`config.mk`:
```
export PLATFORM = ihp-sg13g2
export DESIGN_NAME = fp_div_flat
export DESIGN_NICKNAME = d
export VERILOG_FILES = /design/src/rtl/fp_div_if.sv /design/src/rtl/fp_div.sv /design/src/flat_wrapper.sv
export SDC_FILE = /design/constraint.sdc
export NUM_CORES = 1
export LEC_CHECK = 0
export ABC_AREA = 1
export BUFFER_PORTS_ARGS = -buffer_cell sg13g2_buf_2
export CAP_MARGIN = 15
export CORE_UTILIZATION = 35
export CTS_CLUSTER_SIZE = 5
export DETAILED_ROUTE_END_ITERATION = 8
export SYNTH_ARGS = -nofsm -noshare
export SYNTH_HDL_FRONTEND = slang
export SYNTH_SLANG_ARGS = --single-unit
```
`constraint.sdc`:
```
create_clock -name clk -period 2.5 [get_ports clk]
set_input_delay 0.25 -clock clk [delete_from_list [all_inputs] [get_ports clk]]
set_output_delay 0.25 -clock clk [all_outputs]
set_load 0.01 [all_outputs]
```
`src/rtl/fp_div_if.sv`:
```
// rtl/fp_div_if.sv - start/done handshake and operand/result bundle for fp_div
//
// Purpose : groups the request, operand and result signals of the iterative
//           single-precision divider.
// Signals : start  - request, sampled only while the divider is idle
//           A, B   - dividend / divisor, IEEE-754 single
//           Y      - quotient, registered, holds the last result
//           busy   - high while an operation is in flight
//           done   - one-cycle pulse, Y/dbz valid from this cycle
//           dbz    - divide-by-zero flag, updated together with Y
// Modports: master drives start/A/B, slave (the divider) drives the results.
interface fp_div_if;
  logic        start;
  logic [31:0] A;
  logic [31:0] B;
  logic [31:0] Y;
  logic        busy;
  logic        done;
  logic        dbz;

  modport master (
    output start, A, B,
    input  Y, busy, done, dbz
  );

  modport slave (
    input  start, A, B,
    output Y, busy, done, dbz
  );
endinterface

```
`src/rtl/fp_div.sv`:
```
// rtl/fp_div.sv - iterative IEEE-754 single-precision divider, Y = A / B
//
// Purpose : restoring mantissa division, one quotient bit per clock, with a
//           fixed 27-edge start-to-done latency for every operand class.
//           Denormal inputs are flushed to zero; the result is truncated.
// Ports   : clk   - rising-edge clock
//           rst_n - asynchronous active-low reset, aborts any operation
//           bus   - fp_div_if slave modport (start, A, B in; Y, busy, done,
//                   dbz out)
module fp_div (
  input  logic        clk,
  input  logic        rst_n,
  fp_div_if.slave     bus
);

  localparam int QBITS = 25;
  localparam int BIAS  = 127;

  typedef enum logic [2:0] {
    IDLE = 3'd0,
    PREP = 3'd1,
    DIV  = 3'd2,
    NORM = 3'd3,
    DONE = 3'd4
  } state_t;

  state_t              state_q;
  logic [31:0]         a_q;
  logic [31:0]         b_q;
  logic                sign_q;
  logic                a_zero_q;
  logic                b_zero_q;
  logic signed [9:0]   e_q;
  logic [23:0]         mb_q;
  logic [QBITS-1:0]    r_q;
  logic [QBITS-1:0]    q_q;
  logic [4:0]          cnt_q;
  logic [31:0]         y_q;
  logic                busy_q;
  logic                done_q;
  logic                dbz_q;

  // One restoring-division step.
  logic                ge;
  logic [QBITS-1:0]    r_sub;
  logic [QBITS-1:0]    r_d;
  logic [QBITS-1:0]    q_d;

  // Normalisation / packing of the final result.
  logic signed [9:0]   exp_n;
  logic [22:0]         mant_n;
  logic [31:0]         y_d;
  logic                dbz_d;
  logic signed [9:0]   e_d;

  // R stays below 2*mb, so the shift never loses a set bit: after a
  // successful subtract R < mb < 2^24, otherwise R < mb already.
  always_comb begin
    ge    = (r_q >= {1'b0, mb_q});
    r_sub = ge ? (r_q - {1'b0, mb_q}) : r_q;
    r_d   = r_sub << 1;
    q_d   = {q_q[QBITS-2:0], ge};
  end

  always_comb begin
    e_d = $signed({2'b00, a_q[30:23]}) - $signed({2'b00, b_q[30:23]})
          + 10'(BIAS);
  end

  always_comb begin
    y_d   = 32'h0;
    dbz_d = 1'b0;
    // Quotient of two [1,2) mantissas lies in (0.5,2): at most one
    // left shift is needed to normalise.
    if (q_q[QBITS-1]) begin
      mant_n = q_q[23:1];
      exp_n  = e_q;
    end else begin
      mant_n = q_q[22:0];
      exp_n  = e_q - 10'sd1;
    end

    if (a_zero_q && b_zero_q) begin
      y_d   = 32'h7FC0_0000;
      dbz_d = 1'b1;
    end else if (b_zero_q) begin
      y_d   = {sign_q, 8'hFF, 23'h0};
      dbz_d = 1'b1;
    end else if (a_zero_q) begin
      y_d   = {sign_q, 31'h0};
    end else if (exp_n >= 10'sd255) begin
      y_d   = {sign_q, 8'hFF, 23'h0};
    end else if (exp_n <= 10'sd0) begin
      y_d   = {sign_q, 31'h0};
    end else begin
      y_d   = {sign_q, exp_n[7:0], mant_n};
    end
  end

  always_ff @(posedge clk or negedge rst_n) begin
    if (!rst_n) begin
      state_q  <= IDLE;
      a_q      <= 32'h0;
      b_q      <= 32'h0;
      sign_q   <= 1'b0;
      a_zero_q <= 1'b0;
      b_zero_q <= 1'b0;
      e_q      <= 10'sd0;
      mb_q     <= 24'h0;
      r_q      <= '0;
      q_q      <= '0;
      cnt_q    <= 5'd0;
      y_q      <= 32'h0;
      busy_q   <= 1'b0;
      done_q   <= 1'b0;
      dbz_q    <= 1'b0;
    end else begin
      case (state_q)
        IDLE: begin
          done_q <= 1'b0;
          if (bus.start) begin
            a_q     <= bus.A;
            b_q     <= bus.B;
            busy_q  <= 1'b1;
            state_q <= PREP;
          end
        end
        PREP: begin
          sign_q   <= a_q[31] ^ b_q[31];
          a_zero_q <= (a_q[30:23] == 8'h00);
          b_zero_q <= (b_q[30:23] == 8'h00);
          e_q      <= e_d;
          mb_q     <= {1'b1, b_q[22:0]};
          r_q      <= {2'b01, a_q[22:0]};
          q_q      <= '0;
          cnt_q    <= 5'd0;
          state_q  <= DIV;
        end
        DIV: begin
          r_q   <= r_d;
          q_q   <= q_d;
          cnt_q <= cnt_q + 5'd1;
          if (cnt_q == 5'(QBITS - 1)) begin
            state_q <= NORM;
          end
        end
        NORM: begin
          y_q     <= y_d;
          dbz_q   <= dbz_d;
          done_q  <= 1'b1;
          state_q <= DONE;
        end
        DONE: begin
          done_q  <= 1'b0;
          busy_q  <= 1'b0;
          state_q <= IDLE;
        end
        default: begin
          state_q <= IDLE;
          busy_q  <= 1'b0;
          done_q  <= 1'b0;
        end
      endcase
    end
  end

  assign bus.Y    = y_q;
  assign bus.busy = busy_q;
  assign bus.done = done_q;
  assign bus.dbz  = dbz_q;

endmodule

```
`src/flat_wrapper.sv`:
```
// flat-port wrapper written by rule: the top's interface ports become plain ports
module fp_div_flat 
  (clk, rst_n, bus_start, bus_A, bus_B, bus_Y, bus_busy, bus_done, bus_dbz);
  fp_div_if bus_i ();
  input  logic clk;
  input  logic rst_n;
  input wire logic [$bits(bus_i.start)-1:0] bus_start;
  input wire logic [$bits(bus_i.A)-1:0] bus_A;
  input wire logic [$bits(bus_i.B)-1:0] bus_B;
  output wire logic [$bits(bus_i.Y)-1:0] bus_Y;
  output wire logic [$bits(bus_i.busy)-1:0] bus_busy;
  output wire logic [$bits(bus_i.done)-1:0] bus_done;
  output wire logic [$bits(bus_i.dbz)-1:0] bus_dbz;
  assign bus_i.start = bus_start;
  assign bus_i.A = bus_A;
  assign bus_i.B = bus_B;
  assign bus_Y = bus_i.Y;
  assign bus_busy = bus_i.busy;
  assign bus_done = bus_i.done;
  assign bus_dbz = bus_i.dbz;
  fp_div u_core (.clk(clk), .rst_n(rst_n), .bus(bus_i));
endmodule
```
==> metrics, run 1 <==
most frequent cells in the layout dfrbpq_1 (191), inv_1 (137), nand2_1 (130); Metal2 WL 17.2 mm; synth warn 1; placer congestion estimate between 0.4 and 0.5; Peak supply drop 0.00724 V; synth unique cells 31; final antenna-violating net count 0; max-fanout violation count 1; worst skew pair latency 0.38 ns; nets between 1000 and 1500; WP data required 2.76 ns; mapped cell area approximately 0.018 sq mm; CTS tree built; Worst-Margin Slew 0.296 ns; IO Count ~100; Worst Skew slightly below 0.01 ns; number of I/O port buffers roughly 100; non-filler cells in the finished layout 1314; WHS between 0.05 and 0.06 ns; commonest non-fill, non-tap cell in the layout dfrbpq_1; crit-path leading delay family simple AND/OR/NAND/NOR gates; routed vias 7580; initial drt markers 315; Clock Power Share 0.197; largest net degree at the start of global routing 17; Tcrit/Tclk final 0.960; hold buffer count at cts 0; Critical R2R Launch u_core.mb_q[0]; setup violators final 0; Syn Inst Count 1096; CTS buffer count a little under 50; Reg clk slew, reported paths ~0.03 ns; combinational share of power 0.357; die area around 0.068 sq mm; Clock Sinks 194; Worst Path Buf+Inv 2; Synth Area per Inst about 16 sq um; register area 0.00951 sq mm; RSZ-0062 raised after global routing true; GR Util All Layers 0.0616; Int Power 0.0102 W; first-pass GRT wire length around 50 mm; Pwr Density between 600 and 700 mW/mm^2; Overflow after GRT 0; initial antenna violation count 0; CP most frequent cell nand2_2; status finished, violations left; Mapped Nets about 1200; Top FF cell, synth dfrbpq_1; Tap Cells 0; H-Tree Depth 5; Filler Cells Inserted roughly 3100; post-synthesis register bit count just under 200; register area share after synthesis 0.533; CP max-delay cell dfrbpq_2; Longest Clk Path Bufs 3; fmax 0.417 GHz; # Max-Cap Violations 0; core region area between 0.05 and 0.06 sq mm; Final Max Tran Viols 0; slew margin rel. 0.882; fraction of layout cells with a size suffix above 1 0.150; sw power ~0.0042 W; Finished Core Util 0.415; CP Capture Type flip-flop; die span in y 261 um; vias in the first global route 8069; Worst Setup Start Kind flip-flop; cell count after placement around 1300; slowest stage delay, CP roughly 0.20 ns; residual DRC count 0; Detailed Place HPWL between 20 and 25 mm; final wirelength 31.5 mm; Clk Tree Root Cell buf_8; row count roughly 60; Critical Path AT 2.66 ns; Hold Vio Cnt, Final 0; number of cells on the critical path 30; initial core utilization 0.355; Layout area overhead 16.7%; Reg power frac 0.446; Pre-Repair DR Iteration Count 4; hold path start bus_A[26]; vias per cell 5.77; Critical Path Fanout Max 8; Metal4 wire length ~530 um; Die W approximately 260 um; Hold Crit Depth 3; WS Path Type flip-flop to flip-flop; Leakage ~2000 nW; Setup TNS Final 0 ns; DR WL Metal3 roughly 14 mm; worst min path class input port to flip-flop; sw frac 0.295; n_diodes 0; crit path from u_core.mb_q[0]; multi-input logic area a little over 0.007 sq mm; failing checks fanout limit; drt wl/cell 24.0 um; Final min period 2.40 ns; FF-to-FF path depth 30
cell type report:
cell class,instances,share of cell area
Inverter,139,0.0369
Sequential cell,194,0.457
Timing Repair Buffer,219,0.0918
Clock buffer,49,0.0723
Clock inverter,2,0.000523
Multi-Input combinational cell,711,0.342
cell usage after synthesis (all sizes together), types with 11 or more instances:
cell type	instances	area, sq um
a21oi	67	608
a22oi	14	152
buf	50	486
dfrbpq	194	9500
inv	139	767
mux2	68	1230
nand2	159	1200
nand2b	21	191
nand3	67	608
nor2	85	621
nor2b	12	109
nor3	11	99.8
o21ai	127	1150
xnor2	40	581
repair_timing:
action                     CTS  global route
setup endpoints to repair    0            25
setup buffers                0            13
gates resized for setup      0            33
metrics by stage:
step / power (W) / worst slack [ns] / instance area, sq um
after CTS: 0.0140 / 0.00537 / 20500
after detailed placement: 0.0112 / 0.0132 / 19000
after global routing: 0.0153 / -0.172 / 20800
after global placement: 0.0111 / 0.0894 / 19000
final: 0.0144 / 0.101 / 20800
after floorplan: 0.0100 / 0.345 / 17800
registers in the layout, indices dropped and copies added (netlist names), 5 cells and up:
register and count:
u_core.mb_q 24, u_core.r_q 25, u_core.bus.Y 32, u_core.e_q 10, u_core.b_q 32, u_core.q_q 25
u_core.cnt_q 5, u_core.a_q 32
path summary, 6_finish.rpt:
kind / endpoint / slack (ns)
worst max-delay path: u_core.r_q[1] / 0.10
worst min-delay path: u_core.a_q[26] / 0.06
worst max register to register: u_core.r_q[1] / 0.10
worst min register to register: u_core.state_q[0] / 0.29
max in group asynchronous: u_core.b_q[19] / 1.55
min in group asynchronous: u_core.r_q[16] / 0.14
cells by family after synthesis:
family                 count (synthesis)  synth area share
AO/OA/AOI/OAI                        213             0.111
XOR/XNOR                              49            0.0399
buffers and inverters                191            0.0719
AND/OR/NAND/NOR                      381             0.175
multiplexers                          68            0.0692
flip-flops                           194             0.533
worst min-delay path, stage by stage:
cell and delay [ns]:
buf_2 0.05, nor2_1 0.04, a21oi_1 0.03
metal layers:
metal	global-route usage	up-vias	share of wire
Metal2	0.151	3294	0.55
Metal1	-	4185	-
Metal4	0.000127	0	0.017
Metal3	0.100	101	0.44
Metal5	0	-	0
power groups by stage:
stage | Clock (W) | Combinational [W] | Sequential, W
floorplan | 0 | 0.00374 | 0.00631
global placement | 0 | 0.00461 | 0.00645
detailed placement | 0 | 0.00469 | 0.00647
CTS | 0.00287 | 0.00471 | 0.00644
global route | 0.00300 | 0.00575 | 0.00654
finish | 0.00283 | 0.00514 | 0.00642
No activity file was read; power rests on OpenSTA's default activity.
==> run 2: changes to the inputs <==
--- a/config.mk
+++ b/config.mk
@@ -7,7 +7,6 @@
 export LEC_CHECK = 0
 export ABC_AREA = 1
 export BUFFER_PORTS_ARGS = -buffer_cell sg13g2_buf_2
-export CAP_MARGIN = 15
 export CORE_UTILIZATION = 35
 export CTS_CLUSTER_SIZE = 5
 export DETAILED_ROUTE_END_ITERATION = 8
==> constraint.sdc (replaced) <==
create_clock -name clk -period 2.5 [get_ports clk]
set_input_delay 0.375 -clock clk [delete_from_list [all_inputs] [get_ports clk]]
set_output_delay 0.375 -clock clk [all_outputs]
set_load 0.01 [all_outputs]
==> run 2 against run 1 <==
The flow still finishes with violations (fanout limit). Clock power is essentially flat. Global-route usage barely moved. Via count increased by 1.1%. Non-clock buffer count is the same. Maximum frequency fell by 3.0%. Core utilization unchanged. Critical path depth unchanged. Routed wire length is 0.46% higher. Design area unchanged. Critical endpoint unchanged. Highest routed layer is now Metal5.
==> metrics, run 2 (same netlist as run 1, synthesis figures left out) <==
fmax 0.404 GHz (was 0.417 GHz); non-filler cells in the finished layout 1314 (unchanged); WP data required 2.75 ns (was 2.76 ns); Reg2Reg Setup Slack 0.03 ns (was 0.10 ns); Clock Sinks 194 (unchanged); slowest stage delay, CP 0.18 ns (was 0.20 ns); Layout area overhead 16.7% (unchanged); final wirelength 31.6 mm (was 31.5 mm); CP Capture Type flip-flop (unchanged); most frequent cells in the layout dfrbpq_1 (191), inv_1 (137), nand2_1 (127), o21ai_1 (127), buf_1 (108) (was dfrbpq_1 (191), inv_1 (137), nand2_1 (130)); vias in the first global route 8021 (was 8069); hold path start bus_A[26] (unchanged); Longest Clk Path Bufs 3 (unchanged); worst min path class input port to flip-flop (unchanged); row count 59 (unchanged); Final Max Tran Viols 0 (unchanged); initial drt markers 265 (was 315); WS Path Type flip-flop to flip-flop (unchanged); RSZ-0062 raised after global routing true (unchanged); Final min period 2.47 ns (was 2.40 ns); core region area 0.0502 sq mm (unchanged); setup violators final 0 (unchanged); CP max-delay cell dfrbpq_1 (was dfrbpq_2); residual DRC count 0 (unchanged); CP most frequent cell nand2_2 (unchanged); number of I/O port buffers 101 (unchanged); Critical Path AT 2.73 ns (was 2.66 ns); CTS tree built (unchanged); failing checks fanout limit (unchanged); # Max-Cap Violations 0 (unchanged); Pre-Repair DR Iteration Count 4 (unchanged); fraction of layout cells with a size suffix above 1 0.154 (was 0.150); n_diodes 0 (unchanged); Worst Path Buf+Inv 2 (unchanged); initial antenna violation count 0 (unchanged); Detailed Place HPWL 24.7 mm (was 24.3 mm); slew margin rel. 0.860 (was 0.882); commonest non-fill, non-tap cell in the layout dfrbpq_1 (unchanged); die span in y 261 um (unchanged); Clk Tree Root Cell buf_8 (unchanged); Worst Setup Start Kind flip-flop (unchanged); largest net degree at the start of global routing 17 (unchanged); GR Util All Layers 0.0617 (was 0.0616); Worst Hold Path EP u_core.a_q[26] (unchanged); crit-path leading delay family simple AND/OR/NAND/NOR gates (unchanged); Finished Core Util 0.415 (unchanged); routed vias 7663 (was 7580); drt wl/cell 24.1 um (was 24.0 um); CTS buffer count 49 (unchanged); IO Count 102 (unchanged); Pwr Density 692 mW/mm^2 (about the same); Overflow after GRT 0 (unchanged); Worst-Margin Slew 0.351 ns (was 0.296 ns); max-fanout violation count 1 (unchanged); Hold Vio Cnt, Final 0 (unchanged); Worst Skew 0.00493 ns (was 0.00966 ns); initial core utilization 0.355 (unchanged); cell count after placement 1250 (unchanged); first-pass GRT wire length 50.2 mm (was 50.1 mm); die area 0.0680 sq mm (unchanged); Die W 261 um (unchanged); Reg clk slew, reported paths 0.03 ns (about the same); H-Tree Depth 5 (unchanged); Leakage 1950 nW (was 1960 nW); FF-to-FF path depth 30 (unchanged); RR Endpoint u_core.r_q[1] (unchanged); final antenna-violating net count 0 (unchanged); Tcrit/Tclk final 0.989 (was 0.960); Peak supply drop 0.0160 V (was 0.00724 V); nets 1381 (unchanged); placer congestion estimate 0.495 (was 0.492); Tap Cells 0 (unchanged); Critical Path Fanout Max 8 (unchanged); worst skew pair latency 0.37 ns (was 0.38 ns); status finished, violations left (unchanged); Hold Crit Depth 3 (unchanged); vias per cell 5.83 (was 5.77); Critical R2R Launch u_core.mb_q[1] (was u_core.mb_q[0])
-- run 2: per-stage QoR --
| stage | setup TNS [ns] | hold slack, ns | setup slack, ns | total power (W) | instance area [sq um] |
|---|---|---|---|---|---|
| floorplan | 0 | 0.261 | 0.345 | 0.0100 | 17800 |
| global placement | 0 | 0.279 | 0.0964 | 0.0111 | 19000 |
| detailed placement | 0 | 0.283 | 0.00258 | 0.0112 | 19000 |
| CTS | 0 | 0.153 | 0.0146 | 0.0140 | 20500 |
| global route | -4.08 | 0.153 | -0.208 | 0.0153 | 20800 |
| finish | 0 | 0.184 | 0.0269 | 0.0144 | 20800 |
-- run 2: repair_timing --
| item | in CTS | in global routing |
|---|---|---|
| endpoints found under the setup margin | 0 | 25 |
| setup buffers | 0 | 13 |
| resized for setup | 0 | 35 |
| hold buffers | 0 | 0 |
-- run 2: area by class of cell --
class | instances | area (sq um)
Fill cell | 3095 | 29400
Sequential cell | 194 | 9510
Multi-Input combinational cell | 711 | 7120
Timing Repair Buffer | 219 | 1900
Clock buffer | 49 | 1500
Inverter | 139 | 767
Clock inverter | 2 | 10.9
-- run 2: routing by layer --
layer,wire (um),track usage,up-vias,share of wire
Metal5,8,0,-,0.00025
Metal2,17400,0.153,3383,0.55
Metal3,13800,0.0992,88,0.44
Metal1,-,-,4190,-
Metal4,458,0,2,0.014
-- run 2: worst max-delay path by stage --
stage | endpoint | cells past startpoint | from | slack [ns]
floorplan | u_core.r_q[1] | 30 | u_core.mb_q[0] | 0.35
global placement | u_core.r_q[15] | 29 | u_core.mb_q[0] | 0.1
detailed placement | u_core.r_q[15] | 29 | u_core.mb_q[0] | 0.003
CTS | u_core.r_q[24] | 29 | u_core.mb_q[0] | 0.01
global route | u_core.r_q[1] | 30 | u_core.mb_q[1] | -0.21
finish | u_core.r_q[1] | 30 | u_core.mb_q[1] | 0.03
-- run 2: tightest hold or removal path: cells and delay by family --
| kind | cells | cell delay [ns] |
|---|---|---|
| buffers and inverters | 1 | 0.05 |
| and+or+nand+nor | 1 | 0.03 |
| AOI/OAI and AO/OA | 1 | 0.04 |
-- run 2: power by group --
part	internal, W	switching, W	total (W)
Clock	0.00190	0.000934	0.00284
Combinational	0.00233	0.00281	0.00514
Sequential	0.00590	0.000522	0.00642
Total	0.0101	0.00427	0.0144
==> run 3: changes to the inputs <==
--- a/config.mk
+++ b/config.mk
@@ -10,6 +10,7 @@
 export CORE_UTILIZATION = 35
 export CTS_CLUSTER_SIZE = 5
 export DETAILED_ROUTE_END_ITERATION = 8
+export GPL_TIMING_DRIVEN = 0
 export SYNTH_ARGS = -nofsm -noshare
 export SYNTH_HDL_FRONTEND = slang
 export SYNTH_SLANG_ARGS = --single-unit
==> run 3 against run 2 <==
The run ends with fanout limit, setup timing unresolved. Sequential share of layout area fell by 1.4 points. Sequential cell count unchanged. Final cell count rose by 4.9%. Non-clock buffer count grew 65. Sequential power hardly changed. Core utilization grew 1.3 points. Via count up 5.2%. First-iteration DRC count rose by 34%. Highest routed layer unchanged.
==> metrics, run 3 (same netlist as run 1, synthesis figures left out) <==
H-Tree Depth 5 (unchanged); die area 0.0680 sq mm (unchanged); RSZ-0062 raised after global routing true (unchanged); initial antenna violation count 0 (unchanged); DR WL Metal3 16.1 mm (was 13.8 mm); Tap Cells 0 (unchanged); # Max-Cap Violations 0 (unchanged); most frequent cells in the layout dfrbpq_1 (191), buf_1 (156), inv_1 (137) (was dfrbpq_1 (191), inv_1 (137), nand2_1 (127), o21ai_1 (127), buf_1 (108)); residual DRC count 0 (unchanged); nets 1446 (was 1381); slew margin rel. 0.847 (was 0.860); worst min path class input port to flip-flop (unchanged); vias in the first global route 8295 (was 8021); Leakage 1930 nW (was 1950 nW); IO Count 102 (unchanged); worst skew pair latency 0.37 ns (about the same); failing checks fanout limit, setup timing (was fanout limit); Tcrit/Tclk final 1.02 (was 0.989); Pre-Repair DR Iteration Count 5 (was 4); Pwr Density 706 mW/mm^2 (was 692 mW/mm^2); WS Path Type flip-flop to flip-flop (unchanged); initial drt markers 355 (was 265); Critical Path AT 2.81 ns (was 2.73 ns); Overflow after GRT 0 (unchanged); Final min period 2.56 ns (was 2.47 ns); n_diodes 0 (unchanged); CTS buffer count 49 (unchanged); CP Capture Type flip-flop (unchanged); WP data required 2.75 ns (about the same); row count 59 (unchanged); Die W 261 um (unchanged); Worst Skew 0.00669 ns (was 0.00493 ns); CP max-delay cell dfrbpq_2 (was dfrbpq_1); CTS tree built (unchanged); setup violators final 23 (was 0); drt wl/cell 26.8 um (was 24.1 um); Critical Path Fanout Max 8 (unchanged); Metal2 WL 19.7 mm (was 17.4 mm); first-pass GRT wire length 56.3 mm (was 50.2 mm); Detailed Place HPWL 28.3 mm (was 24.7 mm); largest net degree at the start of global routing 17 (unchanged); die span in y 261 um (unchanged); Clk Tree Root Cell buf_8 (unchanged); Layout area overhead 20.5% (was 16.7%); fmax 0.391 GHz (was 0.404 GHz); Longest Clk Path Bufs 3 (unchanged); final wirelength 37.0 mm (was 31.6 mm); Clock Sinks 194 (unchanged); non-filler cells in the finished layout 1379 (was 1314); commonest non-fill, non-tap cell in the layout dfrbpq_1 (unchanged); max-fanout violation count 1 (unchanged); routed vias 8059 (was 7663); total power 0.0152 W (was 0.0144 W); Hold Vio Cnt, Final 0 (unchanged); status finished, violations left (unchanged); number of I/O port buffers 101 (unchanged); Filler Cells Inserted 3047 (was 3095); fraction of layout cells with a size suffix above 1 0.154 (about the same); Worst-Margin Slew 0.384 ns (was 0.351 ns); final antenna-violating net count 0 (unchanged); slowest stage delay, CP 0.19 ns (was 0.18 ns); Peak supply drop 0.0104 V (was 0.0160 V); hold buffer count at cts 0 (unchanged); core region area 0.0502 sq mm (unchanged); GR Util All Layers 0.0713 (was 0.0617); Setup WS post-layout -0.0606 ns (was 0.0269 ns); Setup TNS Final -0.685 ns (was 0 ns); Worst Setup Start Kind flip-flop (unchanged); initial core utilization 0.355 (unchanged); CP most frequent cell nand2_2 (unchanged); cell count after placement 1276 (was 1250); Reg clk slew, reported paths 0.03 ns (about the same); Final Max Tran Viols 0 (unchanged); placer congestion estimate 0.484 (was 0.495); Metal4 wire length 1.20 mm (was 458 um); vias per cell 5.84 (was 5.83)
## run 3: cell types whose count changed in the layout (fill, tap and decap cells not counted), sizes merged
cell	delta
dlygate4sd2	+2
buf	+63
## run 3: stage by stage
step | hold slack [ns] | setup WS (ns) | util | instance area [sq um]
3_3_place_gp | 0.276 | -0.525 | 0.373 | 18800
5_1_grt | 0.154 | -0.246 | 0.428 | 21500
2_1_floorplan | 0.261 | 0.345 | - | 17800
4_1_cts | 0.154 | 0.0164 | 0.421 | 21100
3_5_place_dp | 0.287 | -0.271 | 0.385 | 19300
6_report | 0.179 | -0.0606 | 0.428 | 21500
## run 3: timing repair
| item | CTS | global route |
|---|---|---|
| pin swaps | 2 | 17 |
| gates resized for setup | 11 | 30 |
| setup endpoints to repair | 29 | 40 |
| setup buffers | 35 | 23 |
## run 3: layout make-up
cell class / instances / area (sq um) / share of cell area
sequential: 194 / 9510 / 0.443
multi-input combinational: 711 / 7110 / 0.331
timing repair buffer: 232 / 2060 / 0.0957
clock buffer: 49 / 1500 / 0.0700
inverter: 139 / 767 / 0.0357
buffer: 52 / 530 / 0.0247
clock inverter: 2 / 10.9 / 0.000507
## run 3: worst paths after layout
| kind | from | end | slack, ns | cells after the start |
|---|---|---|---|---|
| worst max-delay path | u_core.mb_q[0] | u_core.r_q[1] | -0.06 | 32 |
| worst min-delay path | bus_A[29] | u_core.a_q[29] | 0.18 | 3 |
| worst max register to register | u_core.mb_q[0] | u_core.r_q[1] | -0.06 | 32 |
| worst min register to register | u_core.cnt_q[4] | u_core.cnt_q[4] | 0.29 | 1 |
| max in group asynchronous | rst_n | u_core.bus.Y[18] | 1.31 | 5 |
| min in group asynchronous | rst_n | u_core.a_q[18] | 0.45 | 2 |
## run 3: worst max-delay path: cells and delay by family (launching register included)
family          cells  cell delay, ns
buf+inv             4            0.30
compound gates      1            0.12
simple gates       27            1.82
flops               1            0.19
## run 3: layer usage
metal / part of all wire / up-vias / GRT usage
Metal1: - / 4317 / -
Metal2: 0.53 / 3567 / 0.176
Metal3: 0.44 / 172 / 0.113
Metal4: 0.033 / 3 / 0.00216
Metal5: 0.00065 / - / 0
## run 3: power breakdown
group          switching (W)  total, W  internal, W
logic                0.00311   0.00590      0.00279
registers           0.000516   0.00642      0.00590
clock network       0.000958   0.00286      0.00190
total                0.00459    0.0152       0.0106
